`src/rtl/vram_arbiter.sv`:
```
// vram_arbiter: shares the single-port screen BRAM between video scan-out and the Z80.
//
// Video fetches always win arbitration and see a fixed three-edge latency from vid_req to
// vid_valid. CPU accesses are held in a small FSM and issued on the first free edge. While
// a CPU request waits, n_wait stalls the Z80. stall_cnt counts how many edges a waiting
// CPU request lost to video.
//
// Ports
//   clk, reset            clock; asynchronous active-low reset
//   vid_req/vid_addr      one-cycle video fetch strobe and address
//   vid_data/vid_valid    fetched byte and its one-cycle valid pulse
//   cpu_req/cpu_we/...    4-phase CPU request (address, write data, direction)
//   cpu_rdata/cpu_ack     read data and level acknowledge
//   n_wait                Z80 WAIT, low while a request is outstanding and unacknowledged
//   mem_*                 registered BRAM command; mem_rdata arrives one cycle later
//   stall_clr/stall_cnt   synchronous clear and saturating contention counter
module vram_arbiter #(
   parameter int unsigned AW = 13,
   parameter int unsigned DW = 8,
   parameter int unsigned SW = 16
) (
   input  logic          clk,
   input  logic          reset,
   input  logic          vid_req,
   input  logic [AW-1:0] vid_addr,
   output logic [DW-1:0] vid_data,
   output logic          vid_valid,
   input  logic          cpu_req,
   input  logic          cpu_we,
   input  logic [AW-1:0] cpu_addr,
   input  logic [DW-1:0] cpu_wdata,
   output logic [DW-1:0] cpu_rdata,
   output logic          cpu_ack,
   output logic          n_wait,
   output logic [AW-1:0] mem_addr,
   output logic          mem_we,
   output logic [DW-1:0] mem_wdata,
   input  logic [DW-1:0] mem_rdata,
   input  logic          stall_clr,
   output logic [SW-1:0] stall_cnt
);

   typedef enum logic [2:0] {StIdle, StPend, StIssue, StRd, StAck} cpu_state_e;
   typedef enum logic [1:0] {TagNone, TagVid, TagCpu} tag_e;

   cpu_state_e state_q;
   tag_e       tag0_q;    // owner of the access issued at the last edge
   tag_e       tag1_q;    // owner of the data now on mem_rdata
   logic       op_we_q;   // direction of the issued CPU access, kept in case cpu_req drops
   logic       cpu_issue;
   logic       stall_inc;

   assign n_wait = ~(cpu_req & ~cpu_ack);

   always_comb begin
      cpu_issue = (state_q == StPend) && !vid_req;
      // A request sampled in IDLE on the same edge as a video fetch has also lost that edge.
      stall_inc = vid_req && ((state_q == StPend) || ((state_q == StIdle) && cpu_req));
   end

   always_ff @(posedge clk or negedge reset) begin
      if (!reset) begin
         state_q   <= StIdle;
         tag0_q    <= TagNone;
         tag1_q    <= TagNone;
         op_we_q   <= 1'b0;
         mem_addr  <= '0;
         mem_we    <= 1'b0;
         mem_wdata <= '0;
         vid_data  <= '0;
         vid_valid <= 1'b0;
         cpu_rdata <= '0;
         cpu_ack   <= 1'b0;
         stall_cnt <= '0;
      end else begin
         // Issue: exactly one access per edge, video first.
         mem_we <= 1'b0;
         if (vid_req) begin
            mem_addr <= vid_addr;
            tag0_q   <= TagVid;
         end else if (cpu_issue) begin
            mem_addr  <= cpu_addr;
            mem_we    <= cpu_we;
            mem_wdata <= cpu_wdata;
            op_we_q   <= cpu_we;
            tag0_q    <= cpu_we ? TagNone : TagCpu;
         end else begin
            tag0_q <= TagNone;
         end

         // Return path: tag1 marks the cycle in which mem_rdata holds the issued data.
         tag1_q    <= tag0_q;
         vid_valid <= (tag1_q == TagVid);
         if (tag1_q == TagVid) begin
            vid_data <= mem_rdata;
         end

         if (stall_clr) begin
            stall_cnt <= '0;
         end else if (stall_inc && (stall_cnt != {SW{1'b1}})) begin
            stall_cnt <= stall_cnt + 1'b1;
         end

         unique case (state_q)
            StIdle: begin
               if (cpu_req) state_q <= StPend;
            end
            StPend: begin
               if (!vid_req) state_q <= StIssue;
            end
            StIssue: begin
               if (op_we_q) begin
                  state_q <= StAck;
                  cpu_ack <= 1'b1;
               end else begin
                  state_q <= StRd;
               end
            end
            StRd: begin
               state_q   <= StAck;
               cpu_ack   <= 1'b1;
               cpu_rdata <= mem_rdata;
            end
            StAck: begin
               if (!cpu_req) begin
                  state_q <= StIdle;
                  cpu_ack <= 1'b0;
               end
            end
            default: state_q <= StIdle;
         endcase
      end
   end

   // Video must leave a gap of at least one edge, otherwise a CPU request can starve.
   assert property (@(posedge clk) disable iff (!reset) vid_req |=> !vid_req);

endmodule

```
`config.mk`:
```
export PLATFORM = ihp-sg13g2
export DESIGN_NAME = vram_arbiter
export DESIGN_NICKNAME = d
export VERILOG_FILES = /design/src/rtl/vram_arbiter.sv
export SDC_FILE = /design/constraint.sdc
export NUM_CORES = 1
export LEC_CHECK = 0
export BUFFER_PORTS_ARGS = -buffer_cell sg13g2_buf_2
export CORE_MARGIN = 24
export CORE_UTILIZATION = 45
export CTS_BUF_LIST = sg13g2_buf_4
export DETAILED_ROUTE_END_ITERATION = 7
export GPL_TIMING_DRIVEN = 0
export PLACE_DENSITY = 0.74
export SLEW_MARGIN = 20
export SYNTH_ARGS = -nofsm -noshare
export SYNTH_HDL_FRONTEND = slang
export SYNTH_SLANG_ARGS = --single-unit
```
`constraint.sdc`:
```
create_clock -name clk -period 2.73 [get_ports clk]
set_clock_uncertainty 0.15 [all_clocks]
set_input_delay 0.273 -clock clk [delete_from_list [all_inputs] [get_ports clk]]
set_output_delay 0.273 -clock clk [all_outputs]
set_load 0.01 [all_outputs]
```
=== Word-level counts from Yosys, hierarchy flattened ===
Cells that the tools add are included.

* Bits in registers: 64
* Input port bits: 48
* Output and inout port bits: 57
* Word-level logic and storage cells: 57

* $add $sub $neg: 1
* Equal/unequal tests: 10
* Multiplexer cells: 17
* Bitwise operators: 4
* Reduce and logical (&&, ||, !) cells: 13

{| class="wikitable"
|+ Operators with widths
! kind !! number
|-
| two-way mux 16 bit || 2
|-
| two-way mux 13 bit || 2
|-
| adder 16 x 1 -> 16 bit (second input constant) || 1
|-
| inequality test 16 bit (second input constant) || 1
|-
| one-hot mux 3 bit (5 select lines) || 1
|-
| two-way mux 3 bit || 4
|-
| inequality test 2 bit (second input constant) || 4
|-
| == test 3 x 2 -> 1 bit (second input constant) || 2
|-
| two-way mux 2 bit || 3
|-
| AND reduction 3 bit || 2
|-
| logical AND 1 bit || 4
|-
| two-way mux 1 bit || 4
|-
| nonzero test 2 bit || 2
|-
| == test 3 x 1 -> 1 bit (second input constant) || 1
|-
| == test 3 bit (second input constant) || 1
|-
| logical NOT 3 bit || 1
|-
| inverter 1 bit || 3
|-
| one-hot mux 1 bit (3 select lines) || 1
|-
| nonzero test 3 bit || 1
|-
| == test 2 x 1 -> 1 bit (second input constant) || 1
|-
| AND reduction 2 bit || 1
|-
| AND 1 bit || 1
|-
| logical NOT 1 bit || 1
|-
| logical OR 1 bit || 1
|}

=== Logic depth before layout (Yosys ltp) ===
Gate-level depths: netlist of run 1.

* Depth after elaboration: 7
* Depth in mapped cells: 7
* Depth with buffers taken out: 5

=== Worst setup path before layout of run 1 ===
Ideal clock, no wire load.

* Path kind: register -> register
* From: reg state_q[2]
* To: reg stall_cnt[13]
* Setup time: 122 ps
* Arrival time: 1059 ps
* Required time: 2458 ps
* Slack: 1399 ps
* Stages on the path, launching flop included: 8
* Buffers on the path: 2
* Path through: dfrbpq_1 -> buf_8 -> or2_1 -> nor3_2 -> and4_1 -> buf_8 -> and4_1 -> o21ai_1

* Longest elaborated chain between the ends: 6
* Elaborated cells between the ends (all ways): 7
* Classes of those cells: eq/ne: 1; reduce/logical: 6

{| class="wikitable"
|+ RTL lines
! element !! RTL line !! text
|-
| start, declared || 46 || <nowiki>cpu_state_e state_q;</nowiki>
|-
| start signal, assigned || 63 || <nowiki>state_q <= StIdle;</nowiki>
|-
| start signal, assigned || 106 || <nowiki>if (cpu_req) state_q <= StPend;</nowiki>
|-
| start signal, assigned || 109 || <nowiki>if (!vid_req) state_q <= StIssue;</nowiki>
|-
| logical NOT 3 bit || 58 || <nowiki>stall_inc = vid_req && ((state_q == StPend) || ((state_q == StIdle) && cpu_req));</nowiki>
|-
| logical AND 1 bit || 58 ||
|-
| logical OR 1 bit * || 58 ||
|-
| logical AND 1 bit * || 58 ||
|-
| logical AND 1 bit * || 100 || <nowiki>end else if (stall_inc && (stall_cnt != {SW{1'b1}})) begin</nowiki>
|-
| nonzero test 2 bit (no line) * || - ||
|-
| end signal, assigned || 101 || <nowiki>stall_cnt <= stall_cnt + 1'b1;</nowiki>
|-
| end, declared || 40 || <nowiki>output logic [SW-1:0] stall_cnt</nowiki>
|}

Mark *: on every way between the ends. The rest lies on a longest branch, timed or not.
A chain may end at the register's enable or synchronous reset.

=== Worst setup path in the final report of run 1 ===
* From: in vid_req
* To: reg stall_cnt[13]

* Longest elaborated chain between the ends: 3

{| class="wikitable"
|+ RTL lines
! element !! RTL line !! text
|-
| start, declared || 24 || <nowiki>input logic vid_req,</nowiki>
|-
| logical AND 1 bit || 58 ||
|-
| logical AND 1 bit || 100 ||
|-
| nonzero test 2 bit (no line) || - ||
|}

Every way passes these cells.

==> impl_metrics.env, run 1 <==
export IMPL_outcome="finished with violations"
export IMPL_violations="fanout limit"
export IMPL_drv_fanout=1
export IMPL_wl_metal2_um=5380
export IMPL_netlist_area_um2=5020
export IMPL_first_iter_violations=135
export IMPL_r2r_cells=5
export IMPL_cap_violations=0
export IMPL_detail_route_first_pass_iterations=4
export IMPL_cts_sinks=64
export IMPL_fill_cells=578
export IMPL_end_kind="flip-flop"
export IMPL_slew_headroom=0.878
export IMPL_layoutNonFillerInstCount=388
export IMPL_grt_pass1_vias=2366
export IMPL_drv_slew=0
export IMPL_cp_max_fo=8
export IMPL_grt_setup_unrepaired="no"
export IMPL_final_hold_viol_count=0
export IMPL_cp_required_ps=2740
export IMPL_routabilityCongestion=0.552
export IMPL_route_metal4_wl_um=87
export IMPL_ys_seq_area_frac=0.625
export IMPL_syn_nets=292
export IMPL_critPathLaunchType="input port"
export IMPL_cts_hold_buf=3
export IMPL_die_area_um2=23600
export IMPL_die_height_um=154
export IMPL_antenna_left=0
export IMPL_antenna_found_initial=0
export IMPL_final_cell_area_um2=6400
export IMPL_coreArea_um2=10800
export IMPL_final_nets=438
export IMPL_wl_per_cell_um=27.7
export IMPL_cts_root_buf="buf_4"
export IMPL_timing_rr_end="stall_cnt[1]"
export IMPL_clk_latency_ps=280
export IMPL_wirelength_um=10700
export IMPL_num_rows=27
export IMPL_cts_tree="done"
export IMPL_die_w_um=154
export IMPL_whs_path_depth=2
export IMPL_setup_viol=0
export IMPL_max_freq_mhz=602
export IMPL_critPathKind="in -> reg"
export IMPL_grt_max_degree=17
export IMPL_placed_cells=368
export IMPL_drt_vias_per_instance=5.71
export IMPL_synth_cell_type_count=25
export IMPL_hpwl_um=8570
export IMPL_ys_ff_latch=64
export IMPL_finalSetupTns_ps=0
export IMPL_hold_class="in -> reg"
export IMPL_synthCells=244
export IMPL_cts_repair_resized=0
export IMPL_r2r_start="stall_cnt[11]"
export IMPL_ff2ff_setup_slack_ps=1200
export IMPL_gr_total_overflow=0
export IMPL_antennaDiodeCount=0
export IMPL_cts_buffers=17
export IMPL_clkTransAtPathRegs_ps=40
export IMPL_critPathArrivalTime_ps=1670
export IMPL_fin_crit_ps=1660
export IMPL_post_route_drc_count=0
export IMPL_grt_total_usage=0.0631
export IMPL_crit_path_start="vid_req"
export IMPL_start_util=0.466
export IMPL_p_per_area_nw_per_um2=425
export IMPL_clockBufferDepth=2
export IMPL_worst_pin_slew_ps=307
export IMPL_port_buffers=104
export IMPL_grt_pass1_wl_um=16200
export IMPL_endpoint="stall_cnt[13]"
export IMPL_fin_crit_sh=0.608
export IMPL_area_growth_pct=27.6
export IMPL_wl_metal3_um=5270
export IMPL_num_vias=2215
export IMPL_cts_setup_buffers=0
export IMPL_ios=105
export IMPL_tap_cells=0
export IMPL_yosys_warnings=1
export IMPL_ctsHtreeMaxLevel=4
export IMPL_ir_worst_vdd_mv=4.40
export IMPL_post_dp_cell_area_um2=6110
export IMPL_p_leak_nw=309
export IMPL_avgSynthCellArea_um2=20.6
export IMPL_p_total_mw=2.72
export IMPL_layout_drive_gt1_share=0.325
==> Yosys cell counts (all sizes together) <==
master | number | area share
nand3b | 1 | 0.0025
or2 | 1 | 0.0018
mux2 | 26 | 0.094
and2 | 17 | 0.031
nor2b | 5 | 0.0090
dfrbpq | 64 | 0.62
inv | 4 | 0.0047
nor2 | 28 | 0.040
and4 | 4 | 0.012
nand2b | 2 | 0.0036
nor3 | 8 | 0.016
buf | 11 | 0.022
nand4 | 5 | 0.011
nor4 | 1 | 0.0022
and3 | 2 | 0.0051
or3 | 2 | 0.0054
xor2 | 4 | 0.012
nand2 | 8 | 0.012
nand3 | 6 | 0.011
o21ai | 8 | 0.014
a21oi | 37 | 0.067
==> stage by stage <==
stage,util,hold WS [ps],worst slack [ps]
floorplan,-,33.6,1400
global placement,0.553,35.6,1190
detailed placement,0.567,36.5,1150
CTS,0.594,16.7,1080
global route,0.594,2.10,983
finish,0.594,31.9,1070
==> logic make-up (layout without fill, tap and decap cells) <==
group / after synthesis / in the layout / synth area share
AND/OR/NAND/NOR: 90 / 90 / 0.162
flip-flops: 64 / 64 / 0.625
XOR/XNOR: 4 / 4 / 0.0116
multiplexers: 26 / 26 / 0.0940
buffers and inverters: 15 / 159 / 0.0271
AO/OA/AOI/OAI: 45 / 45 / 0.0813
==> worst min-delay path by stage <==
stage                 startpoint            to  slack [ps]
floorplan              tag0_q[0]     tag1_q[0]          30
global placement       tag0_q[1]     tag1_q[1]          40
detailed placement     tag0_q[0]     tag1_q[0]          40
CTS                 cpu_wdata[2]  mem_wdata[2]          20
global route        mem_rdata[5]   vid_data[5]           2
finish              cpu_wdata[3]  mem_wdata[3]          30
==> layout make-up <==
class | instances | area (um^2) | share of cell area
clock buffer | 17 | 247 | 0.0385
timing repair buffer | 127 | 1140 | 0.178
buffer | 11 | 112 | 0.0176
inverter | 4 | 23.6 | 0.00368
multi-input combinational | 165 | 1750 | 0.273
sequential | 64 | 3140 | 0.490
==> critical path, stage by stage <==
cell and delay (ps):
dlygate4sd3_1 350, buf_2 110, inv_2 90, nor3_2 130, buf_1 180, and4_1 210
buf_8 90, and4_1 180, o21ai_1 70
==> layout by cell type (no fill, tap or decap), types with 2 or more instances in the layout <==
| cell type | Yosys | final |
|---|---|---|
| buf_8 | 2 | 2 |
| a21oi_1 | 37 | 37 |
| mux2_1 | 26 | 26 |
| buf_2 | 0 | 104 |
| buf_4 | 0 | 17 |
| dlygate4sd3_1 | 0 | 3 |
| nand3_1 | 6 | 6 |
| nand2_1 | 8 | 8 |
| nor2_1 | 28 | 28 |
| inv_1 | 3 | 3 |
| xor2_1 | 4 | 4 |
| dfrbpq_1 | 64 | 64 |
| nand4_1 | 5 | 5 |
| nor2b_1 | 5 | 5 |
| nand2b_1 | 2 | 2 |
| buf_1 | 9 | 29 |
| o21ai_1 | 8 | 8 |
| and2_1 | 17 | 17 |
| nor3_1 | 7 | 7 |
| and4_1 | 4 | 4 |
| and3_1 | 2 | 2 |
==> flip-flops by register name, indices dropped and copies added, names as in the netlist <==
signal / cells
vid_valid: 1
op_we_q: 1
vid_data: 8
tag1_q: 2
tag0_q: 2
cpu_rdata: 8
mem_addr: 13
cpu_ack: 1
stall_cnt: 16
mem_wdata: 8
state_q: 3
mem_we: 1
==> report_power, final <==
part | switching (mW) | internal (mW)
Sequential | 0.0907 | 1.61
Clock | 0.204 | 0.226
Combinational | 0.276 | 0.318
==> metal layers <==
metal	part of all wire	global-route usage	up-vias
Metal5	0	0	-
Metal4	0.0081	0	0
Metal3	0.49	0.111	27
Metal2	0.50	0.145	999
Metal1	-	-	1189
Power figures use the tool's default switching activity.
==> inputs of run 2 (changes only) <==
ABC_AREA = 1   (was not set)
PLACE_DENSITY = 0.76   (was 0.74)
clock period = 1.4 ns   (was 2.73 ns; I/O delays follow)
==> impl_metrics.env, run 2 <==
export IMPL_port_buffers=103
export IMPL_regArea_um2=3140
export IMPL_area_growth_pct=51.9
export IMPL_ff2ff_setup_slack_ps=-370
export IMPL_cts_tree="done"
export IMPL_first_iter_violations=182
export IMPL_drv_slew=0
export IMPL_cts_root_buf="buf_4"
export IMPL_antenna_left=0
export IMPL_worst_pin_slew_ps=324
export IMPL_netlist_area_um2=5270
export IMPL_timing_rr_end="stall_cnt[7]"
export IMPL_cp_max_fo=2
export IMPL_synthCells=321
export IMPL_num_rows=27
export IMPL_yosysMostFrequentCell="dfrbpq_1"
export IMPL_start_util=0.479
export IMPL_yosysTopAreaCellShare=0.594
export IMPL_synthTopCellsByCount="dfrbpq_1, nand2_1, nor2_1"
export IMPL_die_area_um2=24400
export IMPL_wl_per_cell_um=24.5
export IMPL_cts_buffers=17
export IMPL_routabilityCongestion=0.579
export IMPL_r2r_cells=18
export IMPL_r2r_start="stall_cnt[0]"
export IMPL_ir_worst_vdd_mv=8.80
export IMPL_synth_comb_area_leader="simple AND/OR/NAND/NOR gates"
export IMPL_clk_latency_ps=280
export IMPL_syn_nets=369
export IMPL_fill_cells=496
export IMPL_setup_viol=16
export IMPL_grt_total_usage=0.0778
export IMPL_layout_setup_ws_ps=-375
export IMPL_placed_cells=447
export IMPL_final_nets=598
export IMPL_fin_crit_sh=1.27
export IMPL_final_hold_viol_count=0
export IMPL_grt_pass1_vias=3083
export IMPL_detail_route_first_pass_iterations=4
export IMPL_coreArea_um2=11000
export IMPL_multi_input_area_um2=1960
export IMPL_layoutNonFillerInstCount=563
export IMPL_hold_class="reg -> reg"
export IMPL_synthFlopType="dfrbpq_1"
export IMPL_fin_crit_ps=1770
export IMPL_die_height_um=156
export IMPL_cp_required_ps=1420
export IMPL_critPathLaunchType="flip-flop"
export IMPL_synth_cell_type_count=20
export IMPL_layout_drive_gt1_share=0.300
export IMPL_synth_compound_gate_area_share=0.0819
export IMPL_critPathKind="reg -> reg"
export IMPL_cts_sinks=64
export IMPL_grt_setup_unrepaired="yes"
export IMPL_top_regs="stall_cnt (16), mem_addr (13)"
export IMPL_clkTransAtPathRegs_ps=50
export IMPL_clockBufferDepth=2
export IMPL_worstHoldStart="tag0_q[0]"
export IMPL_num_vias=3008
export IMPL_hpwl_um=9510
export IMPL_synthSimpleGateAreaFrac=0.241
export IMPL_p_leak_nw=253
export IMPL_ys_seq_area_frac=0.594
export IMPL_critPathArrivalTime_ps=1790
export IMPL_antennaDiodeCount=0
export IMPL_yosys_warnings=1
export IMPL_yosysTopAreaCell="dfrbpq_1"
export IMPL_ctsHtreeMaxLevel=4
export IMPL_antenna_found_initial=0
export IMPL_die_w_um=156
export IMPL_post_route_drc_count=0
export IMPL_whs_ps=47.1
export IMPL_slew_headroom=0.871
export IMPL_drt_vias_per_instance=5.34
export IMPL_p_per_area_nw_per_um2=721
export IMPL_synth_area_leaders="dfrbpq_1, nand2_1, nor2_1, o21ai_1, a21oi_1"
export IMPL_cap_violations=0
export IMPL_ios=105
export IMPL_gr_total_overflow=0
export IMPL_avgSynthCellArea_um2=16.4
export IMPL_drv_fanout=1
export IMPL_wirelength_um=13800
export IMPL_final_common_cell="buf_2"
export IMPL_layout_common_cells="buf_2, buf_1, dfrbpq_1"
export IMPL_ys_ff_latch=64
export IMPL_grt_pass1_wl_um=20900
export IMPL_hold_end="tag1_q[0]"
export IMPL_regMostFlops="stall_cnt"
export IMPL_finalSetupTns_ps=-5180
export IMPL_p_total_mw=5.78
export IMPL_largest_register_ffs=16
export IMPL_grt_max_degree=17
export IMPL_outcome="finished with violations"
export IMPL_tap_cells=0
export IMPL_end_kind="flip-flop"
export IMPL_synth_xor_area_share=0
export IMPL_max_freq_mhz=564
export IMPL_whs_path_depth=0
export IMPL_violations="fanout limit, setup timing"
export IMPL_muxShareOfSynthArea=0.0275
-- run 2: worst max-delay path by stage --
stage | startpoint | endpoint | cells after the start
detailed placement | stall_cnt[0] | stall_cnt[13] | 12
floorplan | stall_cnt[0] | stall_cnt[14] | 12
global placement | stall_cnt[0] | stall_cnt[6] | 11
finish | stall_cnt[0] | stall_cnt[7] | 18
global route | stall_cnt[0] | stall_cnt[8] | 18
CTS | stall_cnt[1] | stall_cnt[7] | 13
-- run 2: area by class of cell --
class / instances / area share
Buffer: 13 / 0.0159
Multi-Input combinational cell: 210 / 0.245
Clock buffer: 17 / 0.0308
Clock inverter: 15 / 0.0102
Sequential cell: 64 / 0.392
Timing Repair Buffer: 211 / 0.283
Inverter: 33 / 0.0229
-- run 2: logic make-up after synthesis --
family / after synthesis
flip-flops: 64
AO/OA/AOI/OAI: 47
multiplexers: 8
buffers and inverters: 47
AND/OR/NAND/NOR: 155
-- run 2: timing repair --
item                       CTS  global route
setup endpoints to repair   32            35
setup buffers               41             7
hold buffers                49             0
pin swaps                   15            10
hold endpoints to repair    47             0
gates resized for setup     29            16
-- run 2: stage by stage --
step                worst slack [ps]   util  cell area (um^2)
finish                          -375  0.727              8010
detailed placement              -780  0.579              6380
CTS                             -414  0.718              7910
global placement                -579  0.564              6220
global route                    -514  0.727              8010
floorplan                       -337      -              5280
-- run 2: critical path, stage by stage, from the launching register on --
cell and delay [ps]:
dfrbpq_2 200, nand2_2 60, nor3_2 90, nand4_1 130, buf_1 100, buf_1 70, buf_1 60, buf_1 70
buf_1 70, buf_1 80, buf_1 80, buf_1 70, buf_1 70, buf_1 80, inv_1 60, nor2_1 50
nor3_2 80, nand2_2 60, nand2_2 30
-- run 2: power by group --
group	internal, mW	switching (mW)	total, mW
Sequential	3.14	0.177	3.32
Combinational	0.785	0.734	1.52
Clock	0.474	0.470	0.944
-- run 2: routing by layer --
layer | global-route usage | routed length (um) | vias to the layer above
Metal5 | 0 | 0 | -
Metal4 | 0.00188 | 464 | 0
Metal3 | 0.120 | 5970 | 93
Metal2 | 0.198 | 7390 | 1346
Metal1 | - | - | 1569
==> inputs of run 3 (changes only) <==
PLACE_DENSITY = 0.73   (was 0.76)
clock period = 2.11 ns   (was 1.4 ns; I/O delays follow)
==> impl_metrics.env, run 3 (synthesized netlist as in run 2, its figures left out) <==
export IMPL_critPathArrivalTime_ps=1940
export IMPL_violations="fanout limit"
export IMPL_ctsHtreeMaxLevel=4
export IMPL_die_height_um=156
export IMPL_ios=105
export IMPL_whs_path_depth=3
export IMPL_cap_violations=0
export IMPL_clockBufferDepth=2
export IMPL_top_regs="stall_cnt (16), mem_addr (13)"
export IMPL_worstHoldStart="cpu_req"
export IMPL_die_area_um2=24400
export IMPL_grt_pass1_wl_um=18700
export IMPL_grt_max_degree=17
export IMPL_route_metal4_wl_um=271
export IMPL_end_kind="flip-flop"
export IMPL_final_common_cell="buf_2"
export IMPL_critPathLaunchType="flip-flop"
export IMPL_grt_setup_unrepaired="no"
export IMPL_wl_metal3_um=5450
export IMPL_ff2ff_setup_slack_ps=190
export IMPL_hpwl_um=9420
export IMPL_hold_class="in -> reg"
export IMPL_routabilityCongestion=0.565
export IMPL_final_nets=548
export IMPL_largest_register_ffs=16
export IMPL_cp_max_fo=8
export IMPL_first_iter_violations=133
export IMPL_hold_end="cpu_ack"
export IMPL_clk_latency_ps=280
export IMPL_wl_per_cell_um=24.7
export IMPL_max_freq_mhz=520
export IMPL_timing_rr_end="stall_cnt[9]"
export IMPL_worst_pin_slew_ps=305
export IMPL_clkTransAtPathRegs_ps=40
export IMPL_antenna_found_initial=0
export IMPL_num_vias=2732
export IMPL_critPathKind="reg -> reg"
export IMPL_drv_fanout=1
export IMPL_gr_total_overflow=0
export IMPL_die_w_um=156
export IMPL_wirelength_um=12300
export IMPL_detail_route_first_pass_iterations=4
export IMPL_ir_worst_vdd_mv=7.61
export IMPL_wl_metal2_um=6570
export IMPL_r2r_start="stall_cnt[0]"
export IMPL_placed_cells=447
export IMPL_cts_buffers=17
export IMPL_antenna_left=0
export IMPL_p_leak_nw=291
export IMPL_post_route_drc_count=0
export IMPL_drv_slew=0
export IMPL_r2r_cells=13
export IMPL_regMostFlops="stall_cnt"
export IMPL_grt_pass1_vias=2772
export IMPL_fin_crit_sh=0.912
export IMPL_slew_headroom=0.878
export IMPL_crit_path_start="stall_cnt[0]"
export IMPL_cts_tree="done"
export IMPL_start_util=0.479
export IMPL_cts_root_buf="buf_4"
export IMPL_layout_common_cells="buf_2, dfrbpq_1, nand2_1"
export IMPL_drt_vias_per_instance=5.49
export IMPL_antennaDiodeCount=0
export IMPL_layoutNonFillerInstCount=498
export IMPL_outcome="finished with violations"
export IMPL_setup_viol=0
export IMPL_cp_required_ps=2120
export IMPL_coreArea_um2=11000
export IMPL_layout_drive_gt1_share=0.265
export IMPL_p_total_mw=3.61
export IMPL_tap_cells=0
export IMPL_area_growth_pct=34.2
export IMPL_num_rows=27
export IMPL_cts_sinks=64
export IMPL_p_per_area_nw_per_um2=511
export IMPL_fin_crit_ps=1920
export IMPL_port_buffers=103
export IMPL_finalSetupTns_ps=0
export IMPL_final_hold_viol_count=0
export IMPL_grt_total_usage=0.0696
-- run 3: where the power goes --
part / internal, mW / switching, mW
clock: 0.292 / 0.276
combinational: 0.396 / 0.448
sequential: 2.08 / 0.119
-- run 3: layout make-up --
cell class | instances | area (um^2)
multi-input combinational | 210 | 1850
clock buffer | 17 | 247
buffer | 14 | 111
sequential | 64 | 3140
timing repair buffer | 160 | 1550
fill | 559 | 3950
inverter | 33 | 180
-- run 3: metal layers --
layer / GRT usage / share of wire
Metal5: 0 / 0
Metal4: 0 / 0.022
Metal3: 0.107 / 0.44
Metal2: 0.179 / 0.53
-- run 3: metrics by stage --
stage               setup WS [ps]  hold slack (ps)   util  area, um^2
finish                        185             9.35  0.642        7080
CTS                         -2.20            0.157  0.633        6970
global route                 7.51            0.357  0.642        7080
floorplan                     336             33.6      -        5270
global placement             73.5             34.6  0.563        6210
detailed placement           -166             34.2  0.578        6380
-- run 3: worst max path at each step --
| stage | endpoint | slack [ps] | cells after the start |
|---|---|---|---|
| floorplan | stall_cnt[14] | 340 | 12 |
| global placement | stall_cnt[9] | 70 | 12 |
| detailed placement | stall_cnt[9] | -170 | 13 |
| CTS | stall_cnt[9] | -2 | 13 |
| global route | stall_cnt[7] | 8 | 13 |
| finish | stall_cnt[9] | 190 | 13 |
-- run 3: critical path, stage by stage, from the launching register on --
cell,delay [ps]
dfrbpq_2,220
nand2_2,80
nor3_2,150
nand4_1,190
nor3_2,120
nand4_1,160
nor3_2,160
nand3_1,130
nand2_2,80
nand2_2,70
buf_4,90
buf_2,110
nand2_1,50
nand2_1,50
-- run 3: what timing repair did --
action | in CTS | in global routing
endpoints found under the hold margin | 29 | 2
setup buffers | 3 | 9
setup endpoints to repair | 9 | 11
hold buffers | 20 | 2
resized for setup | 2 | 2
pin swaps | 4 | 6
